[src/rtl/smol_rf_mp.sv]
// Parametrised multi-read-port register file with synchronous bypassed reads and a clear sweep.
// Optional pending-write scoreboard enabled by defining SMOL_RF_SCOREBOARD_EN.
module smol_rf_mp #(
    parameter int unsigned XLEN     = 32,
    parameter int unsigned DEPTH    = 32,
    parameter int unsigned NUM_RD   = 2,
    parameter int unsigned ZERO_REG = 1,
    localparam int unsigned AW      = $clog2(DEPTH)
) (
    input  logic                   clk,
    input  logic                   rst_n,
    input  logic                   clr,
    input  logic                   we,
    input  logic [AW-1:0]          waddr,
    input  logic [XLEN-1:0]        wdata,
    input  logic [NUM_RD-1:0]      re,
    input  logic [NUM_RD*AW-1:0]   raddr,
    output logic [NUM_RD*XLEN-1:0] rdata,
    output logic [NUM_RD-1:0]      rvalid,
`ifdef SMOL_RF_SCOREBOARD_EN
    input  logic                   claim,
    input  logic [AW-1:0]          claim_addr,
    output logic [NUM_RD-1:0]      rbusy,
`endif
    output logic                   init_busy
);

    typedef enum logic {
        ST_INIT,
        ST_READY
    } state_e;

    state_e                  state_q, state_d;
    logic [AW-1:0]           cnt_q, cnt_d;
    logic [XLEN-1:0]         mem_q [DEPTH];
    logic                    mem_we;
    logic [AW-1:0]           mem_waddr;
    logic [XLEN-1:0]         mem_wdata;
    logic                    wr_ok;
    logic [NUM_RD*XLEN-1:0]  rdata_q, rdata_d;
    logic [NUM_RD-1:0]       rvalid_q, rvalid_d;

`ifdef SMOL_RF_SCOREBOARD_EN
    logic [DEPTH-1:0]        pend_q, pend_d, pend_nxt;
    logic [NUM_RD-1:0]       rbusy_q, rbusy_d;
`endif

    always_comb begin : fsm_and_write
        state_d   = state_q;
        cnt_d     = cnt_q;
        mem_we    = 1'b0;
        mem_waddr = waddr;
        mem_wdata = wdata;
        wr_ok     = (state_q == ST_READY) && we && !((ZERO_REG != 0) && (waddr == '0));
        case (state_q)
            ST_INIT: begin
                // The sweep owns the write port; external writes are dropped.
                mem_we    = 1'b1;
                mem_waddr = cnt_q;
                mem_wdata = '0;
                cnt_d     = cnt_q + AW'(1);
                if (cnt_q == AW'(DEPTH - 1)) begin
                    state_d = ST_READY;
                end
            end
            ST_READY: begin
                mem_we = wr_ok;
                if (clr) begin
                    state_d = ST_INIT;
                    cnt_d   = '0;
                end
            end
            default: begin
                state_d = ST_INIT;
                cnt_d   = '0;
            end
        endcase
    end

    always_comb begin : read_path
        logic [AW-1:0] ra;
        ra       = '0;
        rdata_d  = rdata_q;
        rvalid_d = '0;
`ifdef SMOL_RF_SCOREBOARD_EN
        rbusy_d  = rbusy_q;
        pend_nxt = pend_q;
        if (wr_ok) begin
            pend_nxt[waddr] = 1'b0;
        end
        // Claim after the write so a same-cycle claim marks a new producer.
        if ((state_q == ST_READY) && claim) begin
            pend_nxt[claim_addr] = 1'b1;
        end
        if (ZERO_REG != 0) begin
            pend_nxt[0] = 1'b0;
        end
        pend_d = ((state_q == ST_INIT) || clr) ? '0 : pend_nxt;
`endif
        for (int unsigned i = 0; i < NUM_RD; i++) begin
            ra = raddr[i*AW +: AW];
            if ((state_q == ST_READY) && re[i]) begin
                rvalid_d[i] = 1'b1;
                if ((ZERO_REG != 0) && (ra == '0)) begin
                    rdata_d[i*XLEN +: XLEN] = '0;
                end else if (wr_ok && (waddr == ra)) begin
                    rdata_d[i*XLEN +: XLEN] = wdata;
                end else begin
                    rdata_d[i*XLEN +: XLEN] = mem_q[ra];
                end
`ifdef SMOL_RF_SCOREBOARD_EN
                rbusy_d[i] = pend_nxt[ra];
`endif
            end
        end
    end

    always_ff @(posedge clk or negedge rst_n) begin
        if (!rst_n) begin
            state_q  <= ST_INIT;
            cnt_q    <= '0;
            rdata_q  <= '0;
            rvalid_q <= '0;
        end else begin
            state_q  <= state_d;
            cnt_q    <= cnt_d;
            rdata_q  <= rdata_d;
            rvalid_q <= rvalid_d;
        end
    end

    // The array has no reset; the sweep is what clears it.
    always_ff @(posedge clk) begin
        if (mem_we) begin
            mem_q[mem_waddr] <= mem_wdata;
        end
    end

`ifdef SMOL_RF_SCOREBOARD_EN
    always_ff @(posedge clk or negedge rst_n) begin
        if (!rst_n) begin
            pend_q  <= '0;
            rbusy_q <= '0;
        end else begin
            pend_q  <= pend_d;
            rbusy_q <= rbusy_d;
        end
    end

    assign rbusy = rbusy_q;
`endif

    assign rdata     = rdata_q;
    assign rvalid    = rvalid_q;
    assign init_busy = (state_q == ST_INIT);

endmodule

[config.mk]
export PLATFORM = asap7
export DESIGN_NAME = smol_rf_mp
export DESIGN_NICKNAME = d
export VERILOG_FILES = /design/src/rtl/smol_rf_mp.sv
export SDC_FILE = /design/constraint.sdc
export NUM_CORES = 1
export LEC_CHECK = 0
export BUFFER_PORTS_ARGS = -buffer_cell BUFx3_ASAP7_75t_R
export CAP_MARGIN = 10
export CORE_ASPECT_RATIO = 1.25
export CORE_UTILIZATION = 60
export CORNER = BC
export DETAILED_ROUTE_END_ITERATION = 12
export GPL_TIMING_DRIVEN = 0
export PLACE_DENSITY = 0.79
export SLEW_MARGIN = 20
export SYNTH_ARGS = -nofsm -noshare
export SYNTH_HDL_FRONTEND = slang
export SYNTH_SLANG_ARGS = --single-unit
[constraint.sdc]
# times in ps, capacitances in fF
create_clock -name clk -period 500 [get_ports clk]
set_input_delay 50 -clock clk [delete_from_list [all_inputs] [get_ports clk]]
set_output_delay 50 -clock clk [all_outputs]
set_load 5 [all_outputs]
# Word level (Yosys, flattened, before mapping)

Memory sizes are Yosys's and may differ from the RTL's.
Cells that the tools add are included.

RAM bits: 1024
Memories kept: 1
Input port bits: 53
Output and inout port bits: 67
Register bits after elaboration: 72
Logic and storage cells: 38

Memory list:

| name  | words | bits a word | read ports | clocked after memory_dff | wr ports | RTL line | source |
|---|---|---|---|---|---|---|---|
| mem_q | 32    | 32          | 2          | 0                        | 1        | 35       | `logic [XLEN-1:0] mem_q [DEPTH];` |

Add/sub/neg operators: 1
Muxes and demuxes: 16
Reductions and logical operators: 10
Bitwise gates (word level): 1
Equality and inequality tests: 4

Operator list:

| cell                                         | number |
|---|---|
| two-way mux 32 bit                           | 5 |
| zero test 5 bit                              | 3 |
| equality test 5 bit                          | 2 |
| two-way mux 5 bit                            | 2 |
| case mux 5 bit (2 select lines)              | 1 |
| logical AND 1 bit                            | 6 |
| two-way mux 1 bit                            | 6 |
| adder 5 x 1 -> 5 bit (second input constant) | 1 |
| equality test 5 bit (second input constant)  | 1 |
| case mux 1 bit (2 select lines)              | 2 |
| != test 2 bit (second input constant)        | 1 |
| zero test 1 bit                              | 1 |
| NOT 1 bit                                    | 1 |

# Longest topological paths before layout

Gate-level depths: netlist of run 1.

Depth after elaboration: 6
Gate-level depth with buffers: 11
Depth with buffers taken out: 7

# Worst setup path before layout of run 1

No wires, ideal clock.

Kind: reg2reg
Start: register state_q
End: memory mem_q[22][16]
Stages on the path, launching flop included: 12
Required time: 492.2 ps
Clock period less this slack: 254.7 ps
Setup slack: 245.3 ps
Path buffers: 5
Arrival: 246.9 ps
Cells stage by stage: DFFASRHQNx1 BUFx3 INVx3 AND3x1 AO21x1 BUFx3 BUFx4f AND3x1 BUFx3 BUFx3 NOR2x1 AO21x1

Cells in the longest elaborated chain, start to end: 5
Elaborated cells on any way between the ends: 8

Ends and longest elaborated chain:

| item                                    | RTL line | source |
|---|---|---|
| from (decl)                             | 33       | `state_e state_q, state_d;` |
| from (signal assigned)                  | 125      | `state_q <= state_d;` |
| logical AND 1 bit (2 in a row)          | 54       | `wr_ok = (state_q == ST_READY) && we && !((ZERO_REG != 0) && (waddr == '0));` |
| case mux 1 bit (2 select lines)         | 55       | `case (state_q)` |
| two-way mux 1 bit                       | 134      | `if (mem_we) begin` |
| two-way mux 1 bit (implied by the code) | 135      | `mem_q[mem_waddr] <= mem_wdata;` |
| to (decl)                               | 35       |  |

Parallel ways exist; a longest one is shown, timed or not.

# Worst setup path after layout of run 1

Start: register state_q
End: memory mem_q[20][15]

The elaborated chain is that of the path after synthesis.

==> results of run 1 <==
## per-layer routing
metal,vias to the layer above,wire length [um],part of all wire (%)
M4,2921,8500,22
M7,-,217,0.55
M3,10700,16570,42
M2,41720,8941,23
M1,25920,-,-
M5,419,4414,11
M6,83,631,1.6
## worst paths after layout
path                         startpoint            end  slack [ps]  cells after the start
setup reg to reg                state_q  mem_q[20][15]         189                     10
max in group asynchronous         rst_n       cnt_q[2]         402                      5
hold reg to reg            mem_q[0][24]   mem_q[0][24]          38                      1
setup / recovery                state_q  mem_q[20][15]         189                     10
hold / removal                    rst_n      rdata[37]           7                      4
min in group clk              wdata[18]      rdata[18]           8                      4
## critical path: cells and delay by family, from the launching register on
kind            cells  cell delay [ps]
compound gates      2               27
buf+inv             6              156
flops               1               46
simple gates        2               56
## cells in the final DEF, fill, tap and decap left out, drive strengths merged, types with 4 or more instances in the layout
cell,count
OR5,31
OR2,15
AO221,32
TIEHI,72
AO32,5
OR4,56
OR3,147
AO33,4
DFFASRHQN,72
AND2,307
OA211,681
AOI221,4
BUF,1019
NOR2,1007
DFFHQN,1024
AO22,50
AOI21,4
INV,574
XNOR2,12
NAND2,733
OA21,173
AND4,77
OA33,19
OAI21,35
AO222,6
AND3,169
AOI22,133
AO21,1357
## power by group through the flow
stage	sequential [mW]	combinational (mW)	clock [mW]
global route	5.49	5.06	3.13
CTS	5.45	4.86	3.05
detailed placement	5.56	4.83	0
finish	5.46	5.02	3.11
floorplan	5.48	3.90	0
global placement	5.55	4.78	0
## metrics by stage
stage / total power [mW] / setup slack [ps]
floorplan: 9.374 / 245.3
finish: 13.59 / 189.1
detailed placement: 10.39 / 159.9
global route: 13.68 / 192.8
global placement: 10.33 / 161.6
CTS: 13.36 / 198.7
## state kept, by name (all words and copies together) (netlist names)
| signal | count |
|---|---|
| mem_q | 1024 |
| cnt_q | 5 |
| state_q | 1 |
| rdata | 64 |
| rvalid | 2 |
## logic make-up after synthesis
logic type,count (synthesis)
AND/OR/NAND/NOR,2547
other,1
flip-flops,1096
XOR/XNOR,12
AO/OA/AOI/OAI,2506
buffers and inverters,1319
## area by class of cell
type | count | area [um^2]
fill | 8021 | 531.4
multi-input combinational | 5065 | 489.4
sequential | 1096 | 325.9
buffer | 758 | 67.36
clock buffer | 86 | 30.40
inverter | 561 | 24.58
timing repair buffer | 175 | 14.59
tap | 401 | 11.69
tie | 72 | 3.149
clock inverter | 14 | 1.487
## timing repair
| action | 4_1_cts | 5_1_grt |
|---|---|---|
| hold buffers | 64 | 1 |
| endpoints found under the setup margin | 0 | 0 |
| hold endpoints to repair | 85 | 12 |
==> results.md, run 1 <==
- The worst clock skew is ~9.0 ps.
- The congestion estimate from routability-driven global placement came to 0.8265.
- The clock network latency to the later pin of the worst-skew pair is 84 ps.
- The type of the most critical hold path is in -> async.
- The clock net in this run drives a total of 1096 sinks.
- The number of warning messages in the yosys log is 1.
- The share of total power dissipated in sequential elements is 40.2%.
- The die covers 1673 um^2.
- The clock transition at the registers of the reported paths is roughly 15 ps.
- By count the netlist is led by AO21x1_ASAP7_75t_R, DFFHQNx1_ASAP7_75t_R, NOR2x1_ASAP7_75t_R.
- Once layout is complete, the utilization of the core stands at 64.57%.
- Each instance of the synthesized netlist takes up on average roughly 0.12 um^2.
- Input and output buffers added on the ports amount to 109.
- The maximum vdd drop is 0.008209 V.
- Measured against its own limit, the worst slew margin works out to 63.83%.
- The run finished with clean final reports.
- Global routing used 46.92% of the available M2 tracks.
- The remaining antenna violation count after routing is 0.
- With fillers left out, the area of the finished cells amounts to 968.5 um^2.
- The initial cell density of the core is between 60% and 70%.
- After clock tree synthesis, the setup repair step added 0 buffers.
- 120 I/O pins were placed.
- After detailed routing, the average wire length per cell comes to roughly 4.8 um.
- In this run the worst path has a maximum fanout of 10.
- In this run the most used layer during global routing was M3.
- The mapped cell area is approximately 910 um^2.
- Across every metal layer, demand over resource in global routing totals 26.87%.
- The synthesized netlist devotes roughly 29% of its cell area to compound gates.
- The slowest stage of the critical path belongs to the cell DFFASRHQNx1_ASAP7_75t_R.
- The number of pins with negative max-slew slack in the final report is 0.
- The routed wire length is 39280 um.
- Summing the areas of all xor and xnor instances in the mapped netlist gives 0.2121% of the synthesized area.
- The cell at the root of the clock tree is BUFx16f_ASAP7_75t_R.
- The count of cell types in the netlist is 40.
- In this run the biggest area consumer among cell types represents about a third of the synthesized area.
- Setup repair after global routing left no endpoint under its margin.
- The final HPWL from detailed placement is 29930 um.
- The number of CTS-inserted buffers is 53.
- The max-cap check violation count is 0.
- By instance count, the leading cell after synthesis is AO21x1_ASAP7_75t_R.
- The part of the cycle the worst path needs is 62.17%.
- Summing the areas of all and, or, nand and nor instances in the mapped netlist gives about 25% of the synthesized area.
- The register area share after synthesis is 35.92%.
- The data arrival time of the critical path is roughly 380 ps.
- Entering global routing, the biggest net connects 63 pins.
- The number of instances resized during post-cts repair is 0.
- Net switching is a little over a third of the power.
- Derived from the worst setup path, the maximum achievable clock frequency is around 3.2 GHz.
- The clock network fraction of total power is 22.9%.
- The internal power is 8.823 mW.
- The number of placed instances, taps included, is between 8000 and 9000.
- After synthesis, the cell types taking the most area are DFFHQNx1_ASAP7_75t_R, AO21x1_ASAP7_75t_R, NOR2x1_ASAP7_75t_R, OA211x2_ASAP7_75t_R, NAND2x1_ASAP7_75t_R.
- After synthesis, the share of flip-flops with an asynchronous set or reset is 6.569%.
- The final sum of negative setup slack is 0 ps.
- The clock passes through at most 3 buffers.
- The DRC violations left is 0.
- The core region is 1500 um^2.
- At the worst endpoint, the required time is 567 ps.
- The area overhead of the layout relative to synthesis is 6.754%.
- The number of antenna diodes in the final layout is 0.
- By area, the combinational part of the netlist is dominated by compound AO/OA/AOI/OAI gates.
- STA classifies the critical path endpoint as a register.
- The total via count in the routed design is 81760.
- Across all hold checks on the routed design, the worst slack comes to ~7.4 ps.
- Summed over all cells, the static leakage comes to 664.4 nW.
- The number of detailed-route iterations in the first pass is 7.
- The most used flip-flop cell after synthesis is DFFHQNx1_ASAP7_75t_R.
- The hold violation total from the final report is 0.
- After the first detailed-routing iteration, the DRC count stood at approximately 3000.
- The worst path in the final design needs a cycle of roughly 310 ps, including I/O delays and setup.
- The instance area after placement is 931.6 um^2.
- In this run the core area contains 160 standard-cell rows.
- Setup violations remaining at the end of the flow were counted as 0.
- From bottom edge to top edge, the die measures about 45 um.
- TritonCTS built the clock tree.
- The startpoint type of the worst setup path is a register.
- The combinational power share is 37.0%.
- At the pin with the least slew margin, the transition time is about 120 ps.
- The number of register bits inferred by synthesis is 1096.
- The final layout net count is 7835.
- The floorplan step set the die width to 36.78 um.
- The final cell count without fillers is 8228.
- CTS built an H-tree with a depth of 2.
- The signal on the critical path passes through BUFx3, INVx3, AND3x1, AO21x1, BUFx3, BUFx4f, BUFx2, BUFx2, AND4x1, AO21x1.
- Summing the areas of all fa, ha and maj instances in the mapped netlist gives 0% of the synthesized area.
- The global route total overflow is 0.
- The post-route netlist has 32.61% of its cells at a drive strength greater than 1.
- The via count of the first global-routing pass is 66050.
- The path type of the worst setup path is reg -> reg.
- The analysis attributes to net switching a power of 4.762 mW.
- The routing usage on M3 is 49.28%.
- The biggest area contributor in the post-synthesis netlist is DFFHQNx1_ASAP7_75t_R.
- The areal power density over the cells is 14030 nW/um^2.
- Using the TritonRoute via totals, the vias-per-cell ratio works out to 9.937.
- The first global-routing pass estimated 50300 um of wire.
- The M4 usage in global routing is 18.09%.
- In this design, the stage delay of the slowest critical-path cell is 46 ps.
- The cell count after synthesis came out at 7481.
Note: power is estimated with default switching activity, not from simulation.
==> run 2, diff against run 1 <==
Settings changed: ABC_AREA set to 1, CORE_UTILIZATION 60 to 58, PLACE_DENSITY 0.79 to 0.8.
Clock period 500 ps to 263 ps, I/O delays scaled along.
==> results.md, run 2 <==
- The run finished, with violations left.
- The checks that failed: setup timing.
- The number of different library cells used by synthesis comes to 30.
- The library cell with the highest instance count after synthesis is NAND2x1_ASAP7_75t_R.
- TritonCTS built the clock tree.
- Leaving out fill and tap cells, the most frequent cell in the layout is NAND2x1_ASAP7_75t_R.
- The slowest stage cell on the critical path is DFFASRHQNx1_ASAP7_75t_R.
- In this run the tightest slew margin relative to its limit is 55.33%.
- Relative to the synthesized area, the layout overhead comes to 11.39%.
- The final layout net count is roughly 9000.
- The routed wire length is about 40000 um.
- The routed design could run at a clock period as short as 293.5 ps.
- The data required time of the worst path is 327 ps.
- In the routed layout, each cell is associated on average with a via count of approximately 9.
- The final RePlAce weighted congestion is 0.7470.
- Derived from the worst setup path, the maximum achievable clock frequency is ~3.4 GHz.
- The clock passes through at most 3 buffers.
- The global route total overflow is 0.
- Across all setup checks in the final design, the least slack found is -30.54 ps.
- After technology mapping, the gate count stands at between 8000 and 9000.
- The critical path runs through a total of 13 cells.
- The fraction of final layout cells sized beyond drive strength 1 is 21.06%.
- The max-cap check violation count is 0.
- For this run, the number of Yosys warnings is 1.
- For this design the ratio of total power to cell area is 31480 nW/um^2.
- The number of detailed-route iterations in the first pass is 6.
- The DRC violations left is 0.
- The cell area that synthesis handed to floorplanning was 1034 um^2.
- Among all flip-flop cells after synthesis, the most frequent one is DFFHQNx1_ASAP7_75t_R.
- The register with the most flip-flops is mem_q.
- The worst setup path is captured at a register.
- Together, buffers and inverters on the worst path number 7.
- Setup repair after global routing could not meet its margin everywhere.
- For this block, the initial DRC count from the detailed router was 1535.
- Clock skew on the completed layout was measured at 10.87 ps.
- The critical path is of the reg -> reg type.
- The top cell types in the final layout, fill and taps aside, are NAND2x1_ASAP7_75t_R, OAI21x1_ASAP7_75t_R, AOI21x1_ASAP7_75t_R, DFFHQNx1_ASAP7_75t_R, BUFx2_ASAP7_75t_R.
- Clock tree synthesis found a total of 1096 sinks.
- The type of the most critical hold path is in -> reg.
- The hold violation total from the final report was 0.
- The number of register bits inferred by synthesis is 1096.
- After clock tree synthesis, the clock-pin slew on the worst setup and hold paths is 16 ps.
- The critical path ends at mem_q[17][31].
- The cell count of the worst reg-to-reg path is 13.
- The I/O pin count is 120.
- The die is 39.77 um wide.
- The final-report setup violation count is around 990.
- The top-area cell type share of the netlist area is 28.87%.
- The startpoint type of the worst setup path is a register.
- In this run the worst setup path begins at state_q.
- The signal on the critical path passes through BUFx6f, INVx6, BUFx12f, NAND2x2, AO21x2, NAND2x2, BUFx6f, NAND2x2, NOR2x2, BUFx12f, BUFx12f, BUFx6f, OAI21x1.
- The completed layout was analyzed and its total power is roughly 36 mW.
- The final HPWL from detailed placement is 30950 um.
- The largest single stage delay on the critical path is between 40 and 50 ps.
- The total core area is 1771 um^2.
- The maximum fanout along the worst path is 8.
- STA puts the critical path data arrival time at 358 ps.
- The worst-case IR drop observed on VDD is 0.01387 V.
- The flip-flop count of the largest register, all copies and words added is 1024.
- The number of pins with negative max-slew slack in the final report is 0.
- Hold is met by ~9.1 ps.
- For this run, the register share of the synthesized area comes to 31.51%.
- The H-tree was split into 2 levels.
- The worst register-to-register path ends at mem_q[17][31].
- The cell at the root of the clock tree is BUFx16f_ASAP7_75t_R.
- The part of the cycle the worst path needs is 111.6%.
- The height of the chip is slightly below 50 um.
- The largest area contributor in the synthesized netlist is DFFHQNx1_ASAP7_75t_R.
- Setup slack on the worst reg-to-reg path comes out at -31 ps.
- The average footprint of a synthesized cell is about 0.12 um^2.
- The number of rows in the core area is 174.
- The quantity of I/O buffers inserted on ports is 113.
- The via count of the first global-routing pass is 72270.
- The detail route stage leaves a number of antenna-violating nets equal to 0.
- The first-pass GRT wire length is 51760 um.
- The initial cell density of the core is 58.41%.
- After the flow finishes, the layout carries non-filler instances totaling 9603.
- The area enclosed by the die boundary is 1957 um^2.
- The clock network latency to the later pin of the worst-skew pair is 83 ps.
- Ranked by total cell area, the synthesized netlist is headed by DFFHQNx1_ASAP7_75t_R, NAND2x1_ASAP7_75t_R, OAI21x1_ASAP7_75t_R, AOI21x1_ASAP7_75t_R, NOR2x1_ASAP7_75t_R.
- The number of CTS-inserted buffers is 55.
- In the synthesized netlist the async set-or-reset flop fraction comes to 6.569%.
- The antenna diode instance count is 0.
- The actual transition at the worst max-transition pin is 142.9 ps.
- For the final routed database, the setup TNS stands at -11921 ps.
- After synthesis, the most frequently instantiated cells are NAND2x1_ASAP7_75t_R, OAI21x1_ASAP7_75t_R, AOI21x1_ASAP7_75t_R.
- The post-detailed-route wirelength per cell is a little over 4 um.
- The cell family contributing the most delay on the critical path is buffers and inverters.
- The origin of the critical flop-to-flop path is state_q.
- The all-layer global routing usage is a little under a quarter.
- The static leakage is 714.5 nW.
- Entering global routing, the biggest net connects 40 pins.
- The total via count in the routed design is 87530.
- The total placed cells including tap cells is around 9100.
==> run 2: cell types whose count changed in the layout (fill, tap and decap cells not counted), sizes merged, moves of 219 or more <==
cell and delta:
AO21 -992, NOR2 -391, AOI21 +1057, AND2 -219
NAND2 +1432, BUF +285, OA211 -681, OAI21 +1370
==> run 2: how the worst min path moves through the flow <==
stage                  startpoint             to  slack (ps)  cells after the start
floorplan                   rst_n       cnt_q[0]           9                      0
global placement     mem_q[9][18]   mem_q[9][18]          35                      1
detailed placement  mem_q[11][31]  mem_q[11][31]          35                      1
CTS                     wdata[31]      rdata[63]         0.2                      6
global route            wdata[12]      rdata[12]           7                      6
finish                  wdata[15]      rdata[47]           9                      6
==> run 2: worst reg2reg max path, stage by stage (launching register included) <==
cell	delay [ps]
DFFASRHQNx1_ASAP7_75t_R	46
BUFx6f_ASAP7_75t_R	19
INVx6_ASAP7_75t_R	11
BUFx12f_ASAP7_75t_R	16
NAND2x2_ASAP7_75t_R	10
AO21x2_ASAP7_75t_R	17
NAND2x2_ASAP7_75t_R	16
BUFx6f_ASAP7_75t_R	23
NAND2x2_ASAP7_75t_R	22
NOR2x2_ASAP7_75t_R	15
BUFx12f_ASAP7_75t_R	17
BUFx12f_ASAP7_75t_R	38
BUFx6f_ASAP7_75t_R	16
OAI21x1_ASAP7_75t_R	9
==> run 2: logic make-up (layout without fill, tap and decap cells) <==
logic type                after synthesis  count (layout)  synth area share, %
AOI/OAI and AO/OA                    3179            3179                34.58
and+or+nand+nor                      2972            2982                26.05
buffers and inverters                1238            1828                7.704
DFF                                  1096            1096                31.51
xor gates and xnor gates               10              10               0.1551
other                                   1              72             0.004229
==> run 2: metal layers <==
metal	routed length [um]	up-vias	GRT usage [%]
M2	10100	46910	43.53
M1	-	28820	-
M4	7177	2069	11.46
M7	233	-	1.126
M6	143	48	0.1986
M5	3307	155	10.81
M3	18720	9536	46.60
==> run 2: timing repair <==
| action | CTS | global route |
|---|---|---|
| pin swaps | 36 | 32 |
| cloned | 30 | 32 |
| hold endpoints to repair | 203 | 0 |
| setup endpoints to repair | 1082 | 1044 |
| hold buffers | 121 | 0 |
| gates resized for setup | 343 | 354 |
| setup buffers | 125 | 95 |
==> run 2: stage by stage <==
step	instance area, um^2	worst slack (ps)	utilization, %
floorplan	1038	-1.317	-
global placement	1060	-45.19	59.88
detailed placement	1061	-46.01	59.90
CTS	1127	-17.00	63.62
global route	1152	-26.90	65.06
finish	1152	-30.54	65.06
==> run 2: where the power goes <==
group | switching [mW] | internal (mW)
sequential | 3.16 | 11.6
clock | 2.40 | 3.42
combinational | 9.54 | 6.20
total | 15.1 | 21.2
==> run 2: area by class of cell <==
cell class,instances,area (um^2)
plain buffers,716,68.79
multi-input cells,6171,638.0
inverters,515,22.93
well taps,436,12.71
repair buffers,497,49.64
tie cells,72,3.149
clock buffers,91,30.18
flip-flops and latches,1096,325.9
clock inverters,9,0.7290
fillers,8832,618.7
==> run 3, diff against run 2 <==
Settings changed: CORE_UTILIZATION 58 to 50, PLACE_DENSITY 0.8 to 0.71.
==> results.md, run 3 (synthesis gave the netlist of run 2 again) <==
- The end of the worst register-to-register path is mem_q[1][29].
- The destination of the worst hold path is rdata[32].
- The critical path endpoint category is a register.
- The clock transition at the registers of the reported paths is 17 ps.
- The clock passes through at most 3 buffers.
- STA classifies the critical path startpoint as a register.
- The floorplan step defined a die boundary enclosing 2256 um^2.
- The library cell used most frequently in the layout, excluding fill and tap cells, is NAND2x1_ASAP7_75t_R.
- The type of the most critical hold path is in -> reg.
- The flip-flop count of the largest register, all copies and words added is 1024.
- Setup repair after global routing could not meet its margin everywhere.
- The number of CTS-inserted buffers is 56.
- The maximum fanout along the worst path is 8.
- After detailed routing, the wire length on M2 is 11310 um.
- The detailed router placed between 80000 and 90000 vias in this run.
- The fraction of final layout cells sized beyond drive strength 1 is 20.53%.
- From left edge to right edge, the die measures around 43 um.
- The signal on the critical path passes through BUFx6f, INVx6, BUFx12f, NAND2x2, AO21x2, NAND2x2, BUFx6f, NAND2x2, NOR2x2, BUFx3, BUFx6f, NAND2x1, OAI21x1.
- Port buffering added 113 buffers.
- For this run, design rule violations remaining after detail routing come to 0.
- The initial cell density of the core is 50.18%.
- In this run the vertical extent of the chip is 52.85 um.
- Counting the fill cells in the layout gives 10760.
- Clock tree synthesis selected as its root buffer the cell BUFx16f_ASAP7_75t_R.
- In the detailed route, the total length drawn on M3 is 19940 um.
- The origin of the critical flop-to-flop path is state_q.
- The max-slew headroom at the worst pin is a little over three fifths.
- In this run the standard cell core region covers roughly 2100 um^2.
- The flow ran to the end, but the final reports show violations.
- The number of detailed-route iterations in the first pass is 5.
- The hold violation total from the final report was 0.
- Once routing completed, OpenROAD measured the worst setup slack at -13.96 ps.
- The first-pass GRT wire length is 53050 um.
- The worst hold path begins at wdata[0].
- Entering global routing, the biggest net connects about 40 pins.
- The clock arrives with around 12 ps of skew.
- In the final layout, the multi-input gates occupy 637.0 um^2.
- The worst-case register-to-register setup slack is -14 ps.
- The design draws ~36 mW.
- In this run the static leakage power is ~700 nW.
- The top cell types in the final layout, fill and taps aside, are NAND2x1_ASAP7_75t_R, OAI21x1_ASAP7_75t_R, AOI21x1_ASAP7_75t_R, DFFHQNx1_ASAP7_75t_R, BUFx2_ASAP7_75t_R.
- The routed wire length is 41140 um.
- The beginning of the critical path is state_q.
- The via count of the first global-routing pass came to 71360.
- TritonCTS built the clock tree.
- The number of antenna diodes in the final layout is 0.
- The number of levels in the clock H-tree is 2.
- The amount of wire on M4 after detailed routing is 6251 um.
- The number of cells on the worst reg-to-reg path is 13.
- The data required time of the worst path is around 330 ps.
- The post-detailed-route wirelength per cell is 4.286 um.
- The number of rows in the core area is 188.
- For this run, the slowest stage of the critical path takes between 40 and 50 ps.
- After detailed routing, the number of vias per cell comes to 9.057.
- The final RePlAce weighted congestion is ~0.74.
- The highest attainable clock frequency is 3.611 GHz.
- The clock reaches the later pin of the worst-skew pair after 84 ps.
- Of the available clock period, the critical path in the final layout requires 105.3%.
- The actual transition at the worst max-transition pin is 118.7 ps.
- VDD sags by at most 0.01332 V.
- The clock period minus worst slack is 277.0 ps.
- The number of pins with negative max-slew slack in the final report is 0.
- The worst hold path depth is 6.
- The critical path is of the reg -> reg type.
- Among all stages on the critical path, the largest delay is contributed by DFFASRHQNx1_ASAP7_75t_R.
- The area overhead of the layout relative to synthesis is 10.44%.
- The wire-length estimate of the detail-placed layout is 32310 um.
- Across every metal layer, demand over resource in global routing totals 20.74%.
- The final reports fail on setup timing.
- In this run the remaining antenna-violating nets after routing total 0.
- Setup violations remaining at the end of the flow were counted as roughly 460.
- The DRC marker count from the first detailed-route iteration is 1465.
- Counting every sink on the clock net gives 1096.
- The register area is roughly 330 um^2.
- The global route total overflow is 0.
- In the final design database the tool counted 9136 nets.
- The data arrival time of the critical path is 344 ps.
- The register with the most flip-flops is mem_q.
- The I/O pin count is 120.
- The final sum of negative setup slack is -1794 ps.
- In this run the power density over the cells is 31530 nW/um^2.
- The max-cap check violation count is 0.
==> run 3: through the flow <==
stage	utilization [%]	hold WS [ps]	worst slack (ps)	cell area, um^2	instances
3_5_place_dp	51.51	34.73	-52.95	1062	9152
3_3_place_gp	51.49	34.68	-54.79	1061	9151
5_1_grt	55.42	8.434	-16.74	1142	9599
2_1_floorplan	-	9.397	-1.317	1038	8567
6_report	55.42	11.50	-13.96	1142	9599
4_1_cts	54.24	0.3810	-5.936	1118	9491
==> run 3: worst max path at each step <==
stage | slack [ps] | to | cells after the start
final | -14 | mem_q[1][29] | 13
after global routing | -17 | mem_q[3][3] | 12
after CTS | -6 | mem_q[19][9] | 7
after detailed placement | -53 | rdata[59] | 10
after global placement | -55 | rdata[32] | 10
after floorplan | -1 | mem_q[7][10] | 11
==> run 3: worst max-delay path: cells and delay by family (launching register included) <==
family                 cells  cell delay [ps]
buffers and inverters      6               96
AO/OA/AOI/OAI              2               31
AND/OR/NAND/NOR            5               72
flip-flops                 1               47
==> run 3: timing repair <==
| item | in CTS | in global routing |
|---|---|---|
| setup buffers | 97 | 69 |
| gates cloned | 11 | 44 |
| pin swaps | 39 | 45 |
| hold endpoints to repair | 188 | 0 |
| endpoints found under the setup margin | 1050 | 984 |
| hold buffers | 129 | 0 |
| gates resized for setup | 213 | 371 |
==> run 3: final cells by class <==
cell class / count / area share (%)
Inverter: 515 / 2.012
Timing Repair Buffer: 450 / 3.671
Multi-Input combinational cell: 6174 / 55.76
Clock inverter: 12 / 0.1136
Clock buffer: 91 / 2.546
Tap cell: 471 / 1.202
Sequential cell: 1096 / 28.53
Tie cell: 72 / 0.2757
Buffer: 718 / 5.884
==> run 3: report_power, final <==
part           switching (mW)  total, mW  leakage [nW]  internal [mW]
logic                    9.50       15.6           495           6.06
clock network            2.41       5.71          30.3           3.30
registers                3.20       14.8           173           11.6
total                    15.1       36.0           699           20.9
==> run 3: metal layers <==
layer	GRT usage (%)	vias up	part of all wire (%)
M7	0.2662	-	0.29
M6	0.1156	30	0.21
M5	10.20	87	8.3
M4	8.101	1725	15
M3	42.96	8620	48
M2	40.13	47730	27
M1	-	28740	-
